$ cat src/rtl/mips_interrupt_controller.sv
// Interrupt requester for the multi-cycle MIPS core: edge capture, masking, priority, INT/NMI/INA/INTD handshake.
// Optional acknowledge timeout and ack_timeout_o port are enabled by defining MIPS_INTC_ACK_TIMEOUT_EN.
module mips_interrupt_controller #(
  parameter int NUM_IRQ = 8,
  parameter int VEC_W   = 4,
  parameter int TIMEOUT = 64
) (
  input  logic               clk,
  input  logic               rst,
  input  logic [NUM_IRQ-1:0] irq_i,
  input  logic               nmi_src_i,
  input  logic               mask_we,
  input  logic [NUM_IRQ-1:0] mask_wdata,
  input  logic               eoi,
  input  logic               INA,
  output logic               INT,
  output logic               NMI,
  output logic               INTD,
  output logic [VEC_W-1:0]   vec_o,
  output logic [NUM_IRQ-1:0] pending_o,
  output logic               busy_o
`ifdef MIPS_INTC_ACK_TIMEOUT_EN
  ,
  output logic               ack_timeout_o
`endif
);

  localparam logic [2:0] S_IDLE    = 3'd0;
  localparam logic [2:0] S_REQ_INT = 3'd1;
  localparam logic [2:0] S_REQ_NMI = 3'd2;
  localparam logic [2:0] S_ACK     = 3'd3;
  localparam logic [2:0] S_SERVICE = 3'd4;
  localparam logic [VEC_W-1:0] NMI_VEC = VEC_W'(NUM_IRQ);

  if (NUM_IRQ < 2 || NUM_IRQ > 16 || (2 ** VEC_W) < NUM_IRQ + 1 || TIMEOUT < 1) begin : g_bad_params
    $error("mips_interrupt_controller: illegal parameter combination");
  end

  logic [NUM_IRQ-1:0] irq_smp_r, irq_prev_r, pending_r, mask_r;
  logic               nmi_smp_r, nmi_prev_r, nmi_pend_r;
  logic [2:0]         state_r, state_s;
  logic [VEC_W-1:0]   win_r, win_s, lowest_s, in_svc_r, saved_r, vec_r;
  logic               in_svc_vld_r, saved_vld_r;
  logic               int_r, nmi_r, intd_r, busy_r;
  logic [NUM_IRQ-1:0] irq_rise_s, elig_s, win_oh_s, clr_s;
  logic               nmi_rise_s, cancel_s, timeout_hit_s;
  logic               ack_irq_s, ack_nmi_s, eoi_s, nest_s;

  assign irq_rise_s = irq_smp_r & ~irq_prev_r;
  assign nmi_rise_s = nmi_smp_r & ~nmi_prev_r;
  assign elig_s     = pending_r & mask_r;
  assign win_oh_s   = {{(NUM_IRQ-1){1'b0}}, 1'b1} << win_r;
  assign cancel_s   = ((mask_r & win_oh_s) == {NUM_IRQ{1'b0}});
  assign clr_s      = ack_irq_s ? win_oh_s : {NUM_IRQ{1'b0}};

  // Lowest-index eligible request wins.
  always_comb begin
    lowest_s = {VEC_W{1'b0}};
    for (int i = NUM_IRQ - 1; i >= 0; i--) begin
      if (elig_s[i]) lowest_s = VEC_W'(i);
      else           lowest_s = lowest_s;
    end
  end

  // Handshake state machine next-state and event decode.
  always_comb begin
    state_s   = state_r;
    win_s     = win_r;
    ack_irq_s = 1'b0;
    ack_nmi_s = 1'b0;
    eoi_s     = 1'b0;
    nest_s    = 1'b0;
    case (state_r)
      S_IDLE: begin
        if (nmi_pend_r) begin
          state_s = S_REQ_NMI;
          win_s   = NMI_VEC;
        end else if ((elig_s != {NUM_IRQ{1'b0}}) && !in_svc_vld_r) begin
          state_s = S_REQ_INT;
          win_s   = lowest_s;
        end else begin
          state_s = S_IDLE;
        end
      end
      S_REQ_INT: begin
        if (INA) begin
          state_s   = S_ACK;
          ack_irq_s = 1'b1;
        end else if (cancel_s || timeout_hit_s) begin
          state_s = S_IDLE;
        end else begin
          state_s = S_REQ_INT;
        end
      end
      S_REQ_NMI: begin
        if (INA) begin
          state_s   = S_ACK;
          ack_nmi_s = 1'b1;
        end else if (timeout_hit_s) begin
          state_s = S_IDLE;
        end else begin
          state_s = S_REQ_NMI;
        end
      end
      S_ACK: state_s = S_SERVICE;
      S_SERVICE: begin
        if (eoi) begin
          eoi_s   = 1'b1;
          state_s = saved_vld_r ? S_SERVICE : S_IDLE;
        end else if (nmi_pend_r && (in_svc_r != NMI_VEC) && !saved_vld_r) begin
          // NMI preempts a serviced IRQ; the IRQ is parked in the one-deep slot.
          nest_s  = 1'b1;
          state_s = S_REQ_NMI;
          win_s   = NMI_VEC;
        end else begin
          state_s = S_SERVICE;
        end
      end
      default: state_s = S_IDLE;
    endcase
  end

  // Input sampling, pending/mask registers, FSM state and registered outputs.
  always_ff @(posedge clk) begin
    if (rst) begin
      irq_smp_r    <= {NUM_IRQ{1'b0}};
      irq_prev_r   <= {NUM_IRQ{1'b0}};
      pending_r    <= {NUM_IRQ{1'b0}};
      mask_r       <= {NUM_IRQ{1'b0}};
      nmi_smp_r    <= 1'b0;
      nmi_prev_r   <= 1'b0;
      nmi_pend_r   <= 1'b0;
      state_r      <= S_IDLE;
      win_r        <= {VEC_W{1'b0}};
      in_svc_r     <= {VEC_W{1'b0}};
      in_svc_vld_r <= 1'b0;
      saved_r      <= {VEC_W{1'b0}};
      saved_vld_r  <= 1'b0;
      vec_r        <= {VEC_W{1'b0}};
      int_r        <= 1'b0;
      nmi_r        <= 1'b0;
      intd_r       <= 1'b0;
      busy_r       <= 1'b0;
    end else begin
      irq_smp_r  <= irq_i;
      irq_prev_r <= irq_smp_r;
      nmi_smp_r  <= nmi_src_i;
      nmi_prev_r <= nmi_smp_r;
      if (mask_we) mask_r <= mask_wdata;
      // A fresh edge on the source being acknowledged re-arms it.
      pending_r  <= (pending_r & ~clr_s) | irq_rise_s;
      nmi_pend_r <= (nmi_pend_r & ~ack_nmi_s) | nmi_rise_s;
      state_r    <= state_s;
      win_r      <= win_s;
      int_r      <= (state_s == S_REQ_INT);
      nmi_r      <= (state_s == S_REQ_NMI);
      intd_r     <= (state_s == S_ACK);
      busy_r     <= (state_s != S_IDLE);
      if (ack_irq_s || ack_nmi_s) begin
        vec_r        <= win_r;
        in_svc_r     <= win_r;
        in_svc_vld_r <= 1'b1;
      end else if (eoi_s && saved_vld_r) begin
        in_svc_r    <= saved_r;
        saved_vld_r <= 1'b0;
      end else if (eoi_s) begin
        in_svc_vld_r <= 1'b0;
      end else if (nest_s) begin
        saved_r     <= in_svc_r;
        saved_vld_r <= 1'b1;
      end
    end
  end

`ifdef MIPS_INTC_ACK_TIMEOUT_EN
  localparam int CNT_W = $clog2(TIMEOUT + 1);
  logic [CNT_W-1:0] cnt_r;
  logic             ack_timeout_r;

  assign timeout_hit_s = (cnt_r == CNT_W'(TIMEOUT - 1));
  assign ack_timeout_o = ack_timeout_r;

  // Acknowledge-wait counter, cleared whenever the FSM is not holding a request.
  always_ff @(posedge clk) begin
    if (rst) begin
      cnt_r         <= {CNT_W{1'b0}};
      ack_timeout_r <= 1'b0;
    end else begin
      if (((state_r == S_REQ_INT) || (state_r == S_REQ_NMI)) && (state_s == state_r))
        cnt_r <= cnt_r + {{(CNT_W-1){1'b0}}, 1'b1};
      else
        cnt_r <= {CNT_W{1'b0}};
      ack_timeout_r <= timeout_hit_s && !INA &&
                       ((state_r == S_REQ_NMI) || ((state_r == S_REQ_INT) && !cancel_s));
    end
  end
`else
  assign timeout_hit_s = 1'b0;
`endif

  assign INT       = int_r;
  assign NMI       = nmi_r;
  assign INTD      = intd_r;
  assign vec_o     = vec_r;
  assign pending_o = pending_r;
  assign busy_o    = busy_r;

endmodule
$ cat config.mk
export PLATFORM = ihp-sg13g2
export DESIGN_NAME = mips_interrupt_controller
export DESIGN_NICKNAME = d
export VERILOG_FILES = /design/src/rtl/mips_interrupt_controller.sv
export SDC_FILE = /design/constraint.sdc
export NUM_CORES = 1
export LEC_CHECK = 0
export BUFFER_PORTS_ARGS = -buffer_cell sg13g2_buf_2
export CORE_MARGIN = 20
export CORE_UTILIZATION = 35
export CTS_BUF_LIST = sg13g2_buf_4
export CTS_CLUSTER_SIZE = 5
export DETAILED_ROUTE_END_ITERATION = 12
export SYNTH_ARGS = -nofsm -noshare
export SYNTH_HDL_FRONTEND = slang
export SYNTH_SLANG_ARGS = --single-unit
export TNS_END_PERCENT = 1
$ cat constraint.sdc
create_clock -name clk -period 1.2 [get_ports clk]
set_clock_uncertainty 0.2 [all_clocks]
set_input_delay 0.12 -clock clk [delete_from_list [all_inputs] [get_ports clk]]
set_output_delay 0.12 -clock clk [all_outputs]
set_load 0.02 [all_outputs]
==> results.json, run 1 <==
{
  "routedWlPerCell_um": 20.5,
  "yosysUniqueCellTypes": 28,
  "power_frac_comb_pct": 11.0,
  "power.switching_mw": 0.790,
  "layout_commonest_cell": "tiehi",
  "die_h_um": 159,
  "layout_common_cells": "tiehi (60), buf_1 (53), dfrbpq_1 (52), buf_2 (49), a21oi_1 (41)",
  "post-synth-top-area-cell": "dfrbpq_1",
  "tightest_slew_ns": 0.203,
  "drtIter0Drc": 189,
  "dr.pass1.iters": 4,
  "fmax_ghz": 0.808,
  "r2r_cells": 5,
  "viasPerCell": 5.11,
  "start_kind": "flop",
  "root_buffer": "buf_4",
  "cts_tree": "built",
  "grt_pass1_vias": 2532,
  "slew_headroom_pct": 91.9,
  "critical_path_class": "reg2reg",
  "r2r_setup_slack_ns": -0.04,
  "synth_ff_type": "dfrbpq_1",
  "synthMuxAreaShare_pct": 0.364,
  "syn_inst": 283,
  "post-dp-hpwl_mm": 7.52,
  "boundaryPins": 38,
  "nWellTaps": 0,
  "fin_nets": 503,
  "core-area_sq_mm": 0.0135,
  "track_usage_pct": 5.61,
  "end_kind": "flop",
  "numPortBuffers": 37,
  "required_ns": 1.17,
  "cts_buffers": 17,
  "violations": "max-fanout violations, negative setup slack",
  "die_area_sq_mm": 0.0254,
  "powerDensity_mw_per_mm2": 631,
  "route.detailed.drc": 0,
  "setup_viol": 4,
  "num_rows": 30,
  "r2r_end": "win_r[1]",
  "crit_fanout": 3,
  "syn_avg_cell_area_sq_um": 17.6,
  "post-route-util_pct": 51.8,
  "min_to": "mask_r[4]",
  "synth-compound-area-share_pct": 15.6,
  "drv_cap": 0,
  "seq_area_sq_mm": 0.00295,
  "synth_xor_area_share_pct": 0,
  "synth.top_cell.area_share_pct": 58.9,
  "gr-total-overflow": 0,
  "area_growth_pct": 40.0,
  "hold_path_class": "in2reg",
  "hold-worst-slack_ns": 0.0590,
  "switching_share_pct": 17.9,
  "leakage_nw": 443,
  "min-delay-start": "mask_we",
  "arrival_ns": 1.20,
  "grt_pass1_wl_mm": 16.0,
  "cts.sinks": 60,
  "p_clk_share_pct": 23.8,
  "outcome": "finished with violations",
  "filler_cell_count": 777,
  "htree_levels": 4,
  "slew_violations": 0,
  "final-hold-violation-count": 0,
  "fp.dieW_um": 159,
  "start_util_pct": 37.0,
  "seq_power_share_pct": 65.1,
  "holdPathStages": 4,
  "vias": 2514,
  "ys_top_cells_by_area": "dfrbpq_1 (59%), a21oi_1 (7.5%), nand2_1 (5.7%)",
  "drive_gt1_share_pct": 17.7,
  "drv_fanout": 1,
  "antenna_cells": 0,
  "synthesis.area_sq_mm": 0.00499,
  "period_share_pct": 103,
  "clk_latency_ns": 0.28,
  "synth_seq_cells": 60,
  "multi_input_area_sq_mm": 0.00193,
  "grt_max_degree": 17,
  "worst_slack_ns": -0.0369,
  "rsz0062_at_grt": "yes",
  "clkTransAtPathRegs_ns": 0.04,
  "r2r-start": "pending_o[5]",
  "synth_comb_area_leader": "simple AND/OR/NAND/NOR gates",
  "internal_power_mw": 3.62,
  "ir_worst_vdd_mv": 6.16,
  "place_congestion": 0.501,
  "drt_wl_total_mm": 10.1,
  "ys_warn_count": 1,
  "yosys.area_share.simple_pct": 22.4,
  "ant_nets": 0,
  "clockBufferDepth": 2,
  "antenna_found_initial": 0,
  "synth_seq_area_share_pct": 58.9,
  "min_period_ns": 1.24
}
area by class of cell:
type | count | share of cell area [%]
multi-input cells | 205 | 27.6
clock inverters | 13 | 1.01
flip-flops and latches | 60 | 42.3
inverters | 5 | 0.415
clock buffers | 17 | 3.53
repair buffers | 132 | 18.9
tie cells | 60 | 6.23
sequential cells by signal (all words and copies together), names as in the netlist, 4 cells and up:
name and cells:
vec_o 4, irq_smp_r 8, irq_prev_r 8, mask_r 8
pending_o 8, in_svc_r 4, saved_r 4, win_r 4
critical path, stage by stage (launching register included):
cell	delay [ns]
dfrbpq_2	0.19
a22oi_1	0.13
nand4_1	0.14
buf_2	0.11
a221oi_1	0.20
a21o_1	0.15
routing by layer:
layer	routed length (um)	vias to the layer above	track usage [%]
Metal5	8	-	0
Metal4	226	2	0
Metal3	4040	57	8.07
Metal2	5820	1085	15.2
Metal1	-	1370	-
power by group through the flow:
stage / Combinational [mW] / Sequential [mW] / Clock (mW)
4_1_cts: 0.475 / 2.87 / 1.09
2_1_floorplan: 0.224 / 2.92 / 0
3_3_place_gp: 0.411 / 2.90 / 0
5_1_grt: 0.536 / 2.88 / 1.18
6_report: 0.486 / 2.87 / 1.05
3_5_place_dp: 0.418 / 2.90 / 0
cells by family (layout without fill, tap and decap cells):
family / count (synthesis) / count (layout)
compound gates: 79 / 79
buf+inv: 17 / 167
flops: 60 / 60
mux: 1 / 1
other cells: 1 / 60
simple gates: 125 / 125
what timing repair did:
item                                    in CTS  in global routing
resized for setup                            4                 10
endpoints found under the hold margin       27                  0
hold buffers                                27                  0
setup buffers                                3                  1
pin swaps                                    7                  5
endpoints found under the setup margin      18                 31
synthesized netlist by cell type, drive strengths merged (5+ instances only):
cell and instances:
a21oi 43, nor3 7, o21ai 17, and2 6, inv 5, nand3 5, a22oi 12, nor2 7
nor2b 22, buf 12, nand2b 26, nand3b 7, nand2 39, a21o 5, dfrbpq 60
through the flow:
stage	power [mW]	setup TNS [ns]	worst slack [ns]	instances	area [sq um]
detailed placement	3.32	-0.391	-0.0529	431	6150
global route	4.60	-1.19	-0.127	492	6990
global placement	3.31	-0.154	-0.0449	431	6150
finish	4.41	-0.123	-0.0369	492	6990
CTS	4.43	-0.150	-0.0392	491	6940
floorplan	3.14	0	0.00115	342	5430
how the worst max path moves through the flow:
stage / startpoint / to / slack [ns]
6_report: pending_o[5] / win_r[1] / -0.04
5_1_grt: pending_o[5] / win_r[0] / -0.13
4_1_cts: pending_o[0] / busy_o / -0.04
3_5_place_dp: pending_o[5] / win_r[0] / -0.05
3_3_place_gp: mask_r[4] / busy_o / -0.04
2_1_floorplan: pending_o[2] / win_r[0] / 0.001
(Power assumes the default switching activity.)
==> run 2, diff against run 1 <==
--- a/config.mk
+++ b/config.mk
@@ -5,6 +5,7 @@
 export SDC_FILE = /design/constraint.sdc
 export NUM_CORES = 1
 export LEC_CHECK = 0
+export ABC_AREA = 1
 export BUFFER_PORTS_ARGS = -buffer_cell sg13g2_buf_2
 export CORE_MARGIN = 20
 export CORE_UTILIZATION = 35
==> run 2 against run 1 <==
Effect of this change:
- the run still ends with max-fanout violations, negative setup slack unresolved
- highest routed layer is now Metal4
- largest cell class unchanged
- synthesized cell count increased by 6.4%
- via count is 3.9% lower
- final area down 0.42%
- fmax up 0.61%
- cell count rose by 2.2%
- first-iteration DRC count shrank 41%
- wire length fell by 3.2%
- critical path depth rose by 4
- non-clock buffer count shrank 1
- sequential share of layout area is 0.23 points higher
- area after synthesis shrank 1.1%
==> results.json, run 2 <==
{
  "leakage_nw": 432,
  "ant_nets": 0,
  "crit_fanout": 5,
  "final_cells": 503,
  "period_share_pct": 102,
  "post-dp-hpwl_mm": 7.29,
  "finalSetupTns_ns": -0.0490,
  "synth_comb_area_leader": "simple AND/OR/NAND/NOR gates",
  "hold_path_class": "in2reg",
  "cts.sinks": 60,
  "required_ns": 1.16,
  "ys_top_cells_by_area": "dfrbpq_1 (60%), nand2_1 (7.3%), a21oi_1 (5.5%)",
  "metal3_length_mm": 3.96,
  "gr-total-overflow": 0,
  "rsz0062_at_grt": "yes",
  "dp_slack_ns": -0.0682,
  "dr.pass1.iters": 4,
  "clockBufferDepth": 2,
  "viasPerCell": 4.81,
  "grt_pass1_wl_mm": 15.3,
  "htree_levels": 4,
  "synth_xor_area_share_pct": 0,
  "drt_wl_total_mm": 9.77,
  "clkTransAtPathRegs_ns": 0.04,
  "fmax_ghz": 0.813,
  "fp.dieW_um": 159,
  "drive_gt1_share_pct": 23.1,
  "layout_common_cells": "buf_1 (63), tiehi (60), dfrbpq_1 (50), buf_2 (42), inv_1 (35)",
  "synth_seq_area_share_pct": 59.5,
  "clk_latency_ns": 0.29,
  "worst_slack_ns": -0.0294,
  "drv_cap": 0,
  "setup_viol": 4,
  "outcome": "finished with violations",
  "cts_tree": "built",
  "numPortBuffers": 37,
  "synth_seq_cells": 60,
  "synth_ff_type": "dfrbpq_1",
  "grt_pass1_vias": 2498,
  "start_kind": "flop",
  "die_h_um": 159,
  "syn_inst": 301,
  "min_period_ns": 1.23,
  "powerDensity_mw_per_mm2": 640,
  "die_area_sq_mm": 0.0252,
  "slew_violations": 0,
  "drv_fanout": 1,
  "synthesis.area_sq_mm": 0.00494,
  "synth_commonest_cells": "dfrbpq_1 (60), nand2_1 (50), inv_1 (33), a21oi_1 (30), nor2_1 (22)",
  "critical_path_class": "reg2reg",
  "area_growth_pct": 40.9,
  "r2r_cells": 9,
  "layout_commonest_cell": "buf_1",
  "boundaryPins": 38,
  "nWellTaps": 0,
  "routedWlPerCell_um": 19.4,
  "place_inst": 448,
  "cts_buffers": 17,
  "drt-metal2-wl_mm": 5.61,
  "synth-compound-area-share_pct": 11.3,
  "slew_headroom_pct": 91.8,
  "violations": "max-fanout violations, negative setup slack",
  "final_area_sq_mm": 0.00696,
  "synth.most_common_cell": "dfrbpq_1",
  "tightest_slew_ns": 0.205,
  "syn_avg_cell_area_sq_um": 16.4,
  "core-area_sq_mm": 0.0134,
  "yosysUniqueCellTypes": 25,
  "num_rows": 30,
  "end_kind": "flop",
  "post-synth-top-area-cell": "dfrbpq_1",
  "place_congestion": 0.498,
  "antenna_cells": 0,
  "track_usage_pct": 5.39,
  "ir_worst_vdd_mv": 10.6,
  "root_buffer": "buf_4",
  "grt_max_degree": 17,
  "post-route-util_pct": 51.8,
  "r2r_setup_slack_ns": -0.03,
  "antenna_found_initial": 0,
  "fin_nets": 523,
  "holdPathStages": 3,
  "vias": 2417,
  "synth.top_cell.area_share_pct": 59.5,
  "start_util_pct": 36.7,
  "yosys.area_share.simple_pct": 22.8,
  "ys_warn_count": 1,
  "synthMuxAreaShare_pct": 0,
  "place_area_sq_mm": 0.00606,
  "drtIter0Drc": 112,
  "wl_metal4_um": 199,
  "arrival_ns": 1.19,
  "route.detailed.drc": 0,
  "routed.top_layer": "Metal4",
  "final-hold-violation-count": 0
}
-- run 2: kinds of logic after synthesis --
kind of cell / after synthesis
and+or+nand+nor: 134
DFF: 60
AOI/OAI and AO/OA: 59
other: 1
buffers and inverters: 47
-- run 2: worst paths after layout --
path                              startpoint       endpoint
worst max-delay path              state_r[2]    in_svc_r[3]
worst min-delay path                     rst    in_svc_r[0]
worst max register to register    state_r[2]    in_svc_r[3]
worst min register to register  irq_smp_r[1]  irq_prev_r[1]
-- run 2: timing repair --
item / CTS / global route
endpoints found under the hold margin: 32 / 0
hold buffers: 25 / 0
pin swaps: 5 / 12
setup endpoints to repair: 11 / 27
gates resized for setup: 20 / 25
setup buffers: 3 / 6
-- run 2: where the power goes --
group | switching, mW | internal, mW
clock network | 0.471 | 0.523
logic | 0.300 | 0.256
registers | 0.0458 | 2.85
total | 0.817 | 3.63
-- run 2: final cells by class --
type                       count  area [sq um]
timing repair buffer         131          1270
tie                           60           435
multi-input combinational    193          1790
clock inverter                 4          21.8
sequential                    60          2960
inverter                      38           234
fill                         825          6490
clock buffer                  17           247
-- run 2: critical path, stage by stage (launching register included) --
cell	delay (ns)
dfrbpq_2	0.22
inv_4	0.03
nand3_1	0.06
nor2_2	0.05
inv_4	0.03
nand2_2	0.12
buf_8	0.12
o21ai_1	0.11
nand2_2	0.09
a21oi_2	0.06
-- run 2: per-layer routing --
| metal | vias to the layer above | global-route usage, % |
|---|---|---|
| Metal3 | 37 | 8.13 |
| Metal2 | 1014 | 14.2 |
| Metal1 | 1366 | - |
| Metal5 | - | 0 |
| Metal4 | 0 | 0 |
-- run 2: through the flow --
stage          hold slack, ns  power (mW)
6_report               0.0198        4.45
5_1_grt                0.0149        4.62
4_1_cts                0.0109        4.44
3_5_place_dp           0.0669        3.37
3_3_place_gp           0.0647        3.35
2_1_floorplan          0.0101        3.18
